[src/rtl/regfile_write_buffer_pkg.sv]
// rtl/regfile_write_buffer_pkg.sv - shared register-file constants
package regfile_write_buffer_pkg;

    localparam int REG_W    = 4;
    localparam int DATA_W   = 16;
    localparam int NUM_REGS = 16;

    localparam logic [REG_W-1:0] ZERO_REG = 4'd0;

endpackage

[src/rtl/regfile_write_buffer_wb_fifo_ctrl.sv]
// rtl/regfile_write_buffer_wb_fifo_ctrl.sv - head/tail/count control for the write buffer
module wb_fifo_ctrl
    import regfile_write_buffer_pkg::*;
#(
    parameter int DEPTH = 4,
    localparam int PTR_W = $clog2(DEPTH),
    localparam int CNT_W = PTR_W + 1
) (
    input  logic             clk,
    input  logic             rst,
    input  logic             pushReq,
    input  logic             hold,
    output logic             inReady,
    output logic             pushEn,
    output logic             popEn,
    output logic [PTR_W-1:0] head,
    output logic [CNT_W-1:0] count,
    output logic [PTR_W-1:0] tail,
    output logic             empty,
    output logic             full
);

    // Handshake and drain qualification; reset blocks both directions.
    always_comb begin
        empty   = (count == '0);
        full    = (count == CNT_W'(DEPTH));
        inReady = ~full & ~rst;
        pushEn  = pushReq & inReady;
        popEn   = ~empty & ~hold & ~rst;
    end

    // Pointer and occupancy state; pointers wrap naturally since DEPTH is a power of two.
    always_ff @(posedge clk) begin
        if (rst) begin
            head  <= '0;
            tail  <= '0;
            count <= '0;
        end else begin
            if (pushEn) tail <= tail + PTR_W'(1);
            if (popEn)  head <= head + PTR_W'(1);
            case ({pushEn, popEn})
                2'b10:   count <= count + CNT_W'(1);
                2'b01:   count <= count - CNT_W'(1);
                default: count <= count;
            endcase
        end
    end

endmodule

[src/rtl/regfile_write_buffer.sv]
// rtl/regfile_write_buffer.sv - queued register-file write port with forwarding lookups
module regfile_write_buffer
    import regfile_write_buffer_pkg::*;
#(
    parameter int DEPTH  = 4,
    parameter int REG_W  = regfile_write_buffer_pkg::REG_W,
    parameter int DATA_W = regfile_write_buffer_pkg::DATA_W,
    localparam int PTR_W = $clog2(DEPTH),
    localparam int CNT_W = PTR_W + 1
) (
    input  logic              clk,
    input  logic              rst,
    input  logic              in_valid,
    output logic              in_ready,
    input  logic [REG_W-1:0]  in_reg,
    input  logic [DATA_W-1:0] in_data,
    input  logic              hold,
    output logic [REG_W-1:0]  DstReg,
    output logic [DATA_W-1:0] DstData,
    output logic              WriteReg,
    input  logic [REG_W-1:0]  q_reg1,
    input  logic [REG_W-1:0]  q_reg2,
    output logic              q_hit1,
    output logic              q_hit2,
    output logic [DATA_W-1:0] q_data1,
    output logic [DATA_W-1:0] q_data2,
    output logic [CNT_W-1:0]  count,
    output logic              empty,
    output logic              full
);

    localparam logic [REG_W-1:0] zeroReg = REG_W'(ZERO_REG);

    logic [REG_W-1:0]  entryReg  [DEPTH];
    logic [DATA_W-1:0] entryData [DEPTH];

    logic             pushReq;
    logic             pushEn;
    logic             popEn;
    logic [PTR_W-1:0] head;
    logic [PTR_W-1:0] tail;

    // Writes to register 0 complete the handshake but never enter the queue.
    assign pushReq = in_valid & (in_reg != zeroReg);

    wb_fifo_ctrl #(
        .DEPTH(DEPTH)
    ) u_ctrl (
        .clk    (clk),
        .rst    (rst),
        .pushReq(pushReq),
        .hold   (hold),
        .inReady(in_ready),
        .pushEn (pushEn),
        .popEn  (popEn),
        .head   (head),
        .count  (count),
        .tail   (tail),
        .empty  (empty),
        .full   (full)
    );

    // Entry storage; validity comes from head/count, so no per-entry reset is needed.
    always_ff @(posedge clk) begin
        if (pushEn) begin
            entryReg[tail]  <= in_reg;
            entryData[tail] <= in_data;
        end
    end

    // Head entry drives the register-file write port.
    always_comb begin
        WriteReg = popEn;
        DstReg   = '0;
        DstData  = '0;
        if (!empty) begin
            DstReg  = entryReg[head];
            DstData = entryData[head];
        end
    end

    // Walk oldest to youngest so the last match seen is the youngest one.
    always_comb begin
        logic [PTR_W-1:0] lookIdx;
        q_hit1  = 1'b0;
        q_hit2  = 1'b0;
        q_data1 = '0;
        q_data2 = '0;
        lookIdx = head;
        for (int k = 0; k < DEPTH; k++) begin
            lookIdx = head + PTR_W'(k);
            if (CNT_W'(k) < count) begin
                if ((entryReg[lookIdx] == q_reg1) && (q_reg1 != zeroReg)) begin
                    q_hit1  = 1'b1;
                    q_data1 = entryData[lookIdx];
                end
                if ((entryReg[lookIdx] == q_reg2) && (q_reg2 != zeroReg)) begin
                    q_hit2  = 1'b1;
                    q_data2 = entryData[lookIdx];
                end
            end
        end
    end

endmodule

[config.mk]
export PLATFORM = ihp-sg13g2
export DESIGN_NAME = regfile_write_buffer
export DESIGN_NICKNAME = d
export VERILOG_FILES = /design/src/rtl/regfile_write_buffer_pkg.sv /design/src/rtl/regfile_write_buffer_wb_fifo_ctrl.sv /design/src/rtl/regfile_write_buffer.sv
export SDC_FILE = /design/constraint.sdc
export NUM_CORES = 1
export LEC_CHECK = 0
export BUFFER_PORTS_ARGS = -buffer_cell sg13g2_buf_4
export CORE_ASPECT_RATIO = 0.9
export CORE_MARGIN = 20
export CORE_UTILIZATION = 45
export CTS_CLUSTER_SIZE = 8
export DETAILED_ROUTE_END_ITERATION = 12
export PLACE_DENSITY = 0.66
export SLEW_MARGIN = 5
export SYNTH_ARGS = -nofsm -noshare
export SYNTH_HDL_FRONTEND = slang
export SYNTH_SLANG_ARGS = --single-unit
[constraint.sdc]
create_clock -name clk -period 1.4 [get_ports clk]
set_input_delay 0.07 -clock clk [delete_from_list [all_inputs] [get_ports clk]]
set_output_delay 0.07 -clock clk [all_outputs]
set_load 0.02 [all_outputs]
### Yosys cells after proc, flatten, opt, wreduce, memory -nomap -nowiden

Memories as Yosys holds them, arrays and structs flattened. A register that Yosys moved wholly into a read port is not among the register bits.
Cells that the tools add are included.
Widths: inputs -> output; s select.

* bits in registers: 7
* latch bits: 0
* RAM bits: 80
* ROM bits: 0
* input port bits: 32
* output and inout bits: 61
* logic and storage cells: 89
* memories: 2

* $add $sub $neg: 6
* multipliers: 0
* divide/modulo/power cells: 0
* magnitude comparators: 4
* equality and inequality tests: 11
* shift-type cells: 0
* mux-type cells: 41
* bitwise operators: 9
* reductions and logical operators: 13

Memories
* entryData: words 4, bits a word 16, rd ports 4, clocked after memory_dff 1, write ports 1, line regfile_write_buffer.sv:35 `logic [DATA_W-1:0] entryData [DEPTH];`
* entryReg: words 4, bits a word 4, rd ports 4, clocked after memory_dff 1, write ports 1, line regfile_write_buffer.sv:34 `logic [REG_W-1:0] entryReg [DEPTH];`

Operators with widths (number)
* $mux 16: 17
* $eq 4x4->1: 8
* $mux 1: 18
* $reduce_bool 4->1: 3
* $logic_and 1x1->1: 8
* $mux 2: 4
* $lt 1x3->1 const A: 2
* $lt 2x3->1 const A: 2
* $pmux 3 s2: 1
* $and 1x1->1: 5
* $add 2x1->2 const B: 2
* $add 2x2->2 const B: 2
* $mux 4: 1
* $not 1->1: 4
* $add 3x1->3 const B: 1
* $eq 3x3->1 const B: 1
* $logic_not 3->1: 1
* $sub 3x1->3 const B: 1
* $eq 2x1->1 const B: 1
* $eq 2x2->1 const B: 1
* $reduce_bool 2->1: 1

### Depth between registers and ports, before layout

Gate-level depths: netlist (run 1).

* word-level depth: 10
* gate-level depth with buffers: 10
* depth with buffers taken out: 6

### By module

Synthesis (run 1) repeated with hierarchy kept, for this count alone.

* cells, all modules: 843
* area total of the unflattened synthesis: 14535.6 µm²

By module, submodules not included
* regfile_write_buffer: times used 1, cells each 782, area an instance 13579.4 µm², seq. area each 3919.1 µm²
* wb_fifo_ctrl: times used 1, cells each 61, area an instance 956.2 µm², seq. area each 342.9 µm²

### Least setup slack after synthesis (run 1)

Ideal clock, no wire load.

* kind: register -> output
* start: register u_ctrl.head[1]
* end: output port q_data1[15]
* arrival: 1.428 ns
* required time: 1.330 ns
* setup slack: -0.098 ns
* stages on the path, launching flop included: 11
* buffers on the path: 4
* path through: dfrbpq_1 buf_16 mux4_1 buf_8 and2_1 o21ai_1 a21o_1 buf_8 buf_16 a221oi_1 o21ai_1

* word-level cells in the longest chain between the ends: 10
* elaborated cells between the ends (all ways): 17
* classes of those cells: add/sub (3); eq/ne (3); mux (6); reduce/logical (3); memory (2)

RTL lines
* from (decl): line regfile_write_buffer_wb_fifo_ctrl.sv:16 `output logic [PTR_W-1:0] head,`
* from (signal assigned): line regfile_write_buffer_wb_fifo_ctrl.sv:40 `if (popEn) head <= head + PTR_W'(1);`
* $add 2x1->2: line regfile_write_buffer.sv:91 `lookIdx = head + PTR_W'(k);`
* $mem_v2 4x4
* $eq 4x4->1: line regfile_write_buffer.sv:93 `if ((entryReg[lookIdx] == q_reg1) && (q_reg1 != zeroReg)) begin`
* $logic_and 1x1->1: line regfile_write_buffer.sv:93
* $mux 16: line regfile_write_buffer.sv:93
* $mux 16: line regfile_write_buffer.sv:92 `if (CNT_W'(k) < count) begin`
* $mux 16: line regfile_write_buffer.sv:93
* $mux 16: line regfile_write_buffer.sv:92
* $mux 16: line regfile_write_buffer.sv:93
* $mux 16 *: line regfile_write_buffer.sv:92
* to (decl): line regfile_write_buffer.sv:25 `output logic [DATA_W-1:0] q_data1,`

Every way passes the cells marked *; elsewhere a longest branch is shown, timed or not.

==> results.sh, run 1 <==
export IMPL_synth_warnings=1
export IMPL_intPower_mw=8.55
export IMPL_setup_slack_ns=-0.601
export IMPL_max_freq_mhz=500
export IMPL_ioPinCount=93
export IMPL_rows=42
export IMPL_timing_critical_path_cells="buf_16, mux4_1, buf_1, xnor2_1, buf_4, buf_8, nand3_1, a21oi_2, a221oi_1, o21ai_1, buf_4"
export IMPL_synth_compound_area_share_pct=11.6
export IMPL_nNetsFinal=1080
export IMPL_portBuffers=92
export IMPL_drc=0
export IMPL_pre_cts_slack_ns=-0.330
export IMPL_synth_comb_area_leader="multiplexers"
export IMPL_netlist_instances=690
export IMPL_synth_mux_area_share_pct=33.9
export IMPL_clk_pin_slew_ns=0.03
export IMPL_synth_ff_latch_count=89
export IMPL_pwr_share_seq_pct=39.9
export IMPL_via_count=7040
export IMPL_antenna_found_initial=0
export IMPL_fin_worst_skew_ns=0.00709
export IMPL_crit_top_cell="buf_4"
export IMPL_cp_end_kind="output port"
export IMPL_fin_tns_setup_ns=-18.73
export IMPL_grt_pass1_vias=7053
export IMPL_track_usage_pct=10.0
export IMPL_die_area_um2=45300
export IMPL_max_slew_margin_pct=86.9
export IMPL_critPathSlowestCell="mux4_1"
export IMPL_start_kind="flop"
export IMPL_netlist_area_um2=13400
export IMPL_final_cells=1061
export IMPL_ctsRootBufferMaster="buf_8"
export IMPL_routedWlPerCell_um=32.8
export IMPL_synth_cell_type_count=32
export IMPL_grt_overflow=0
export IMPL_netSwitchingPower_mw=3.06
export IMPL_numCtsBuffers=17
export IMPL_worstReg2RegEnd="entryReg[2][0]"
export IMPL_min_period_ns=2.00
export IMPL_r2r_start="u_ctrl.count[1]"
export IMPL_cp_max_fo=7
export IMPL_worstMarginPinSlew_ns=0.329
export IMPL_synth_area_leaders="dfrbpq_1 32%, mux4_1 23%, mux2_1 11%"
export IMPL_critPathMaxStageDelay_ns=0.27
export IMPL_diodes=0
export IMPL_numClockSinks=89
export IMPL_yosys_area_top_type="dfrbpq_1"
export IMPL_peakVddDrop_v=0.0113
export IMPL_first_pass_iters=4
export IMPL_fin_crit_sh_pct=143
export IMPL_dp_hpwl_mm=26.5
export IMPL_place_inst=980
export IMPL_synth_simple_area_share_pct=11.4
export IMPL_clk_latency_ns=0.31
export IMPL_r2r_slack_ns=0.09
export IMPL_layout_drive_gt1_share_pct=26.3
export IMPL_stdcell_area_um2=18800
export IMPL_place_area_um2=16700
export IMPL_synthXorXnorAreaFrac_pct=3.24
export IMPL_switching_share_pct=26.4
export IMPL_viasPerCell=6.64
export IMPL_slew_viol_final=0
export IMPL_setup_viol=42
export IMPL_die_x_um=222
export IMPL_grt_max_degree=17
export IMPL_ant_nets=0
export IMPL_reg2reg_depth=7
export IMPL_critPathKind="reg -> out"
export IMPL_synth_seq_area_share_pct=32.5
export IMPL_power_leakage_nw=810
export IMPL_cts_htree_levels=4
export IMPL_grt_pass1_wl_mm=52.0
export IMPL_routabilityCongestion=0.546
export IMPL_min_path_type="in -> reg"
export IMPL_core_um2=28900
export IMPL_power_density_nw_per_um2=617
export IMPL_worstPathArrival_ns=1.93
export IMPL_required_ns=1.33
export IMPL_cts_tree="built"
export IMPL_area_delta_synth_final_pct=40.2
export IMPL_clkPwrFrac_pct=22.9
export IMPL_maxCapViolCount=0
export IMPL_status="finished with violations"
export IMPL_start_util_pct=46.5
export IMPL_rsz0062_at_grt="yes"
export IMPL_fp_dieH_um=204
export IMPL_synth_avg_cell_area_um2=19.5
export IMPL_well_tap_count=0
export IMPL_totalWireLength_mm=34.8
export IMPL_initialDrtViolationCount=491
export IMPL_violations="max-fanout violations, negative setup slack"
export IMPL_clockBufferDepth=2
export IMPL_whs_ns=0.0985
export IMPL_final_hold_viol_count=0
export IMPL_drv_fanout=1
export IMPL_cp_endpoint="q_data2[8]"
export IMPL_synth_top_cell_area_share_pct=32.5
export IMPL_p_comb_share_pct=37.2
## state kept, by name (all words and copies together) (netlist names), named ones only
signal	count
u_ctrl.tail	2
u_ctrl.count	3
entryReg	16
u_ctrl.head	2
entryData	64
## synthesized netlist by cell type
cell and instances:
a21oi_1 35, nor3_1 8, nor3_2 1, and4_1 3, xor2_1 8, nor4_1 1, buf_2 40, a221oi_1 32
xnor2_1 22, nand3b_1 5, and2_1 8, a21oi_2 4, inv_1 2, nand4_1 5, buf_16 2, buf_4 13
or3_1 1, dfrbpq_1 89, nor2_1 23, nand3_1 39, a22oi_1 1, or2_1 3, and3_2 1, mux2_1 83
buf_1 20, o21ai_1 69, mux4_1 80, nor2b_1 38, tiehi 1, a21o_1 6, buf_8 8, nand2_1 39
## metrics by stage
step | util (%) | total power [mW]
floorplan | - | 7.08
global placement | 57.8 | 8.29
detailed placement | 57.8 | 8.42
CTS | 63.3 | 11.3
global route | 65.2 | 12.1
finish | 65.2 | 11.6
## final cells by class
cell class / count / area (um^2)
fillers: 1337 / 10000
repair buffers: 334 / 4760
clock buffers: 25 / 807
clock inverters: 7 / 38.1
tie cells: 89 / 646
flip-flops and latches: 89 / 4370
multi-input cells: 515 / 8200
inverters: 2 / 10.9
## critical path: cells and delay by family, from the launching register on
| kind | cells | cell delay (ns) |
|---|---|---|
| compound gates | 3 | 0.30 |
| xor+xnor | 1 | 0.14 |
| buf+inv | 5 | 0.58 |
| flops | 1 | 0.22 |
| mux | 1 | 0.27 |
| simple gates | 1 | 0.10 |
## how the worst min path moves through the flow
stage	startpoint	to	slack, ns	cells after the start
finish	rst	u_ctrl.count[0]	0.1	3
global route	rst	u_ctrl.tail[1]	0.11	3
CTS	rst	u_ctrl.count[0]	0.07	3
detailed placement	in_data[10]	entryData[0][10]	0.28	2
global placement	in_data[7]	entryData[0][7]	0.27	2
floorplan	in_data[0]	entryData[0][0]	0.20	1
## metal layers
metal | global-route usage, % | up-vias | routed length, um
Metal1 | - | 3433 | -
Metal2 | 24.7 | 3273 | 17700
Metal3 | 16.0 | 332 | 15300
Metal4 | 0.240 | 2 | 1870
Metal5 | 0 | - | 1
## repair_timing
action,in CTS,in global routing
cloned,0,0
setup buffers,17,21
hold buffers,21,0
endpoints found under the hold margin,81,0
pin swaps,41,41
endpoints found under the setup margin,48,63
gates resized for setup,43,67
## cells by family after synthesis
logic type             count (synthesis)
AO/OA/AOI/OAI                        147
XOR/XNOR                              30
buffers and inverters                 85
flip-flops                            89
multiplexers                         163
other                                  1
AND/OR/NAND/NOR                      175
## power by group through the flow
stage | Sequential (mW) | Clock (mW) | Combinational, mW
2_1_floorplan | 4.52 | 0 | 2.56
3_3_place_gp | 4.61 | 0 | 3.68
3_5_place_dp | 4.66 | 0 | 3.76
4_1_cts | 4.63 | 2.71 | 3.98
5_1_grt | 4.70 | 2.81 | 4.54
6_report | 4.63 | 2.66 | 4.32
## layout by cell type (no fill, tap or decap), types with 17 or more instances in the layout
cell,count
a221oi_1,32
nor2b_2,17
nand2_1,38
dlygate4sd3_1,21
nor2b_1,21
buf_8,57
dfrbpq_1,85
xnor2_1,22
mux4_1,80
buf_16,26
o21ai_1,69
mux2_1,83
buf_4,105
tiehi,89
nor2_1,21
buf_1,100
buf_2,50
nand3_1,39
a21oi_1,29
(Power assumes the default switching activity.)
==> inputs of run 2 (changes only) <==
- PLACE_DENSITY: 0.66 -> default
- PLACE_DENSITY_LB_ADDON: default -> 0.08
==> results.sh, run 2 (synthesis gave the netlist of run 1 again) <==
export IMPL_numClockSinks=89
export IMPL_final_common_cell="buf_4"
export IMPL_worstMarginPinSlew_ns=0.377
export IMPL_cp_max_fo=8
export IMPL_ant_nets=0
export IMPL_grt_overflow=0
export IMPL_well_tap_count=0
export IMPL_die_x_um=222
export IMPL_clockBufferDepth=2
export IMPL_setup_slack_ns=-0.582
export IMPL_worstReg2RegEnd="u_ctrl.count[2]"
export IMPL_cp_end_kind="output port"
export IMPL_first_pass_iters=5
export IMPL_worstPathArrival_ns=1.91
export IMPL_max_freq_mhz=505
export IMPL_via_count=6963
export IMPL_min_period_ns=1.98
export IMPL_critPathKind="reg -> out"
export IMPL_initialDrtViolationCount=400
export IMPL_fin_worst_skew_ns=0.00318
export IMPL_routabilityCongestion=0.547
export IMPL_power_leakage_nw=814
export IMPL_drv_fanout=1
export IMPL_grt_pass1_vias=7099
export IMPL_track_usage_pct=10.3
export IMPL_required_ns=1.33
export IMPL_layout_drive_gt1_share_pct=25.6
export IMPL_final_cell_mix="113 x buf_4, 97 x buf_1, 89 x tiehi"
export IMPL_start_util_pct=46.5
export IMPL_hold_start="hold"
export IMPL_peakVddDrop_v=0.0120
export IMPL_wl_metal4_mm=1.73
export IMPL_whs_ns=0.0418
export IMPL_die_area_um2=45300
export IMPL_drc=0
export IMPL_largest_register="entryData"
export IMPL_power_density_nw_per_um2=627
export IMPL_cts_htree_levels=4
export IMPL_fin_tns_setup_ns=-17.63
export IMPL_fp_dieH_um=204
export IMPL_routedWlPerCell_um=34.0
export IMPL_violations="max-fanout violations, negative setup slack"
export IMPL_ioPinCount=93
export IMPL_largestRegisters="entryData x64, entryReg x16, u_ctrl.count x3"
export IMPL_area_delta_synth_final_pct=37.9
export IMPL_setup_viol=34
export IMPL_dp_hpwl_mm=27.1
export IMPL_cp_endpoint="q_data1[10]"
export IMPL_fin_crit_sh_pct=142
export IMPL_wl_metal2_mm=17.9
export IMPL_largest_reg_flops=64
export IMPL_portBuffers=92
export IMPL_nNetsFinal=1063
export IMPL_grt_pass1_wl_mm=52.8
export IMPL_r2r_start="u_ctrl.count[1]"
export IMPL_max_slew_margin_pct=85.0
export IMPL_diodes=0
export IMPL_clk_pin_slew_ns=0.03
export IMPL_r2r_slack_ns=0.09
export IMPL_core_um2=28900
export IMPL_maxCapViolCount=0
export IMPL_rsz0062_at_grt="yes"
export IMPL_final_util_pct=64.1
export IMPL_ctsRootBufferMaster="buf_8"
export IMPL_min_path_type="in -> reg"
export IMPL_reg2reg_depth=8
export IMPL_slew_viol_final=0
export IMPL_final_hold_viol_count=0
export IMPL_start_kind="flop"
export IMPL_totalWireLength_mm=35.5
export IMPL_grt_max_degree=17
export IMPL_cts_tree="built"
export IMPL_wl_metal3_mm=15.9
export IMPL_crit_start="u_ctrl.head[1]"
export IMPL_rows=42
export IMPL_status="finished with violations"
export IMPL_p_total_mw=11.6
export IMPL_antenna_found_initial=0
export IMPL_numCtsBuffers=17
export IMPL_clk_latency_ns=0.30
export IMPL_viasPerCell=6.67
[run 2: changes by cell type in the layout (fill, tap and decap cells not counted), moves of 2 or more]
cell      delta
buf_2       -16
a21oi_1      +2
buf_4        +8
a21oi_2      -2
dfrbpq_1     -2
buf_1        -3
buf_16       -6
dfrbpq_2     +2
[run 2: power by group]
part	internal, mW	switching (mW)
Sequential	4.21	0.448
Clock	1.79	0.908
Combinational	2.52	1.74
[run 2: layout make-up]
cell class / count / area (um^2)
repair buffers: 317 / 4450
tie cells: 89 / 646
clock inverters: 7 / 38.1
multi-input cells: 515 / 8200
flip-flops and latches: 89 / 4370
fillers: 1397 / 10400
inverters: 2 / 10.9
clock buffers: 25 / 807
[run 2: layer usage]
metal   share of wire (%)  track usage [%]  vias to the layer above
Metal1                  -                -                     3396
Metal2                 50             25.2                     3275
Metal3                 45             16.6                      286
Metal4                4.9            0.202                        6
Metal5               0.13                0                        -
[run 2: how the worst min path moves through the flow]
stage                                  to  cells past startpoint  slack, ns
after floorplan           entryData[0][0]                      1       0.20
after global placement    entryData[1][0]                      2       0.28
after detailed placement  entryData[3][7]                      2       0.28
after CTS                  u_ctrl.head[0]                      4       0.02
after global routing       u_ctrl.head[0]                      4       0.03
final                      u_ctrl.head[0]                      4       0.04
[run 2: stage by stage]
| step | worst slack (ns) | cell area [um^2] | cells |
|---|---|---|---|
| 3_5_place_dp | -0.358 | 16500 | 961 |
| 4_1_cts | -0.592 | 18200 | 1035 |
| 3_3_place_gp | -0.336 | 16500 | 961 |
| 5_1_grt | -0.681 | 18500 | 1044 |
| 2_1_floorplan | -0.0538 | 14200 | 778 |
| 6_report | -0.582 | 18500 | 1044 |
[run 2: critical path: stages, from the launching register on]
cell	delay, ns
dfrbpq_2	0.24
mux4_1	0.34
xnor2_1	0.10
nand3_1	0.16
a21o_2	0.20
buf_8	0.09
buf_16	0.07
a221oi_1	0.21
o21ai_1	0.11
buf_4	0.10
[run 2: what timing repair did]
item,in CTS,in global routing
hold buffers,20,0
hold endpoints to repair,80,0
pin swaps,60,39
setup buffers,25,12
gates resized for setup,62,44
endpoints found under the setup margin,73,90
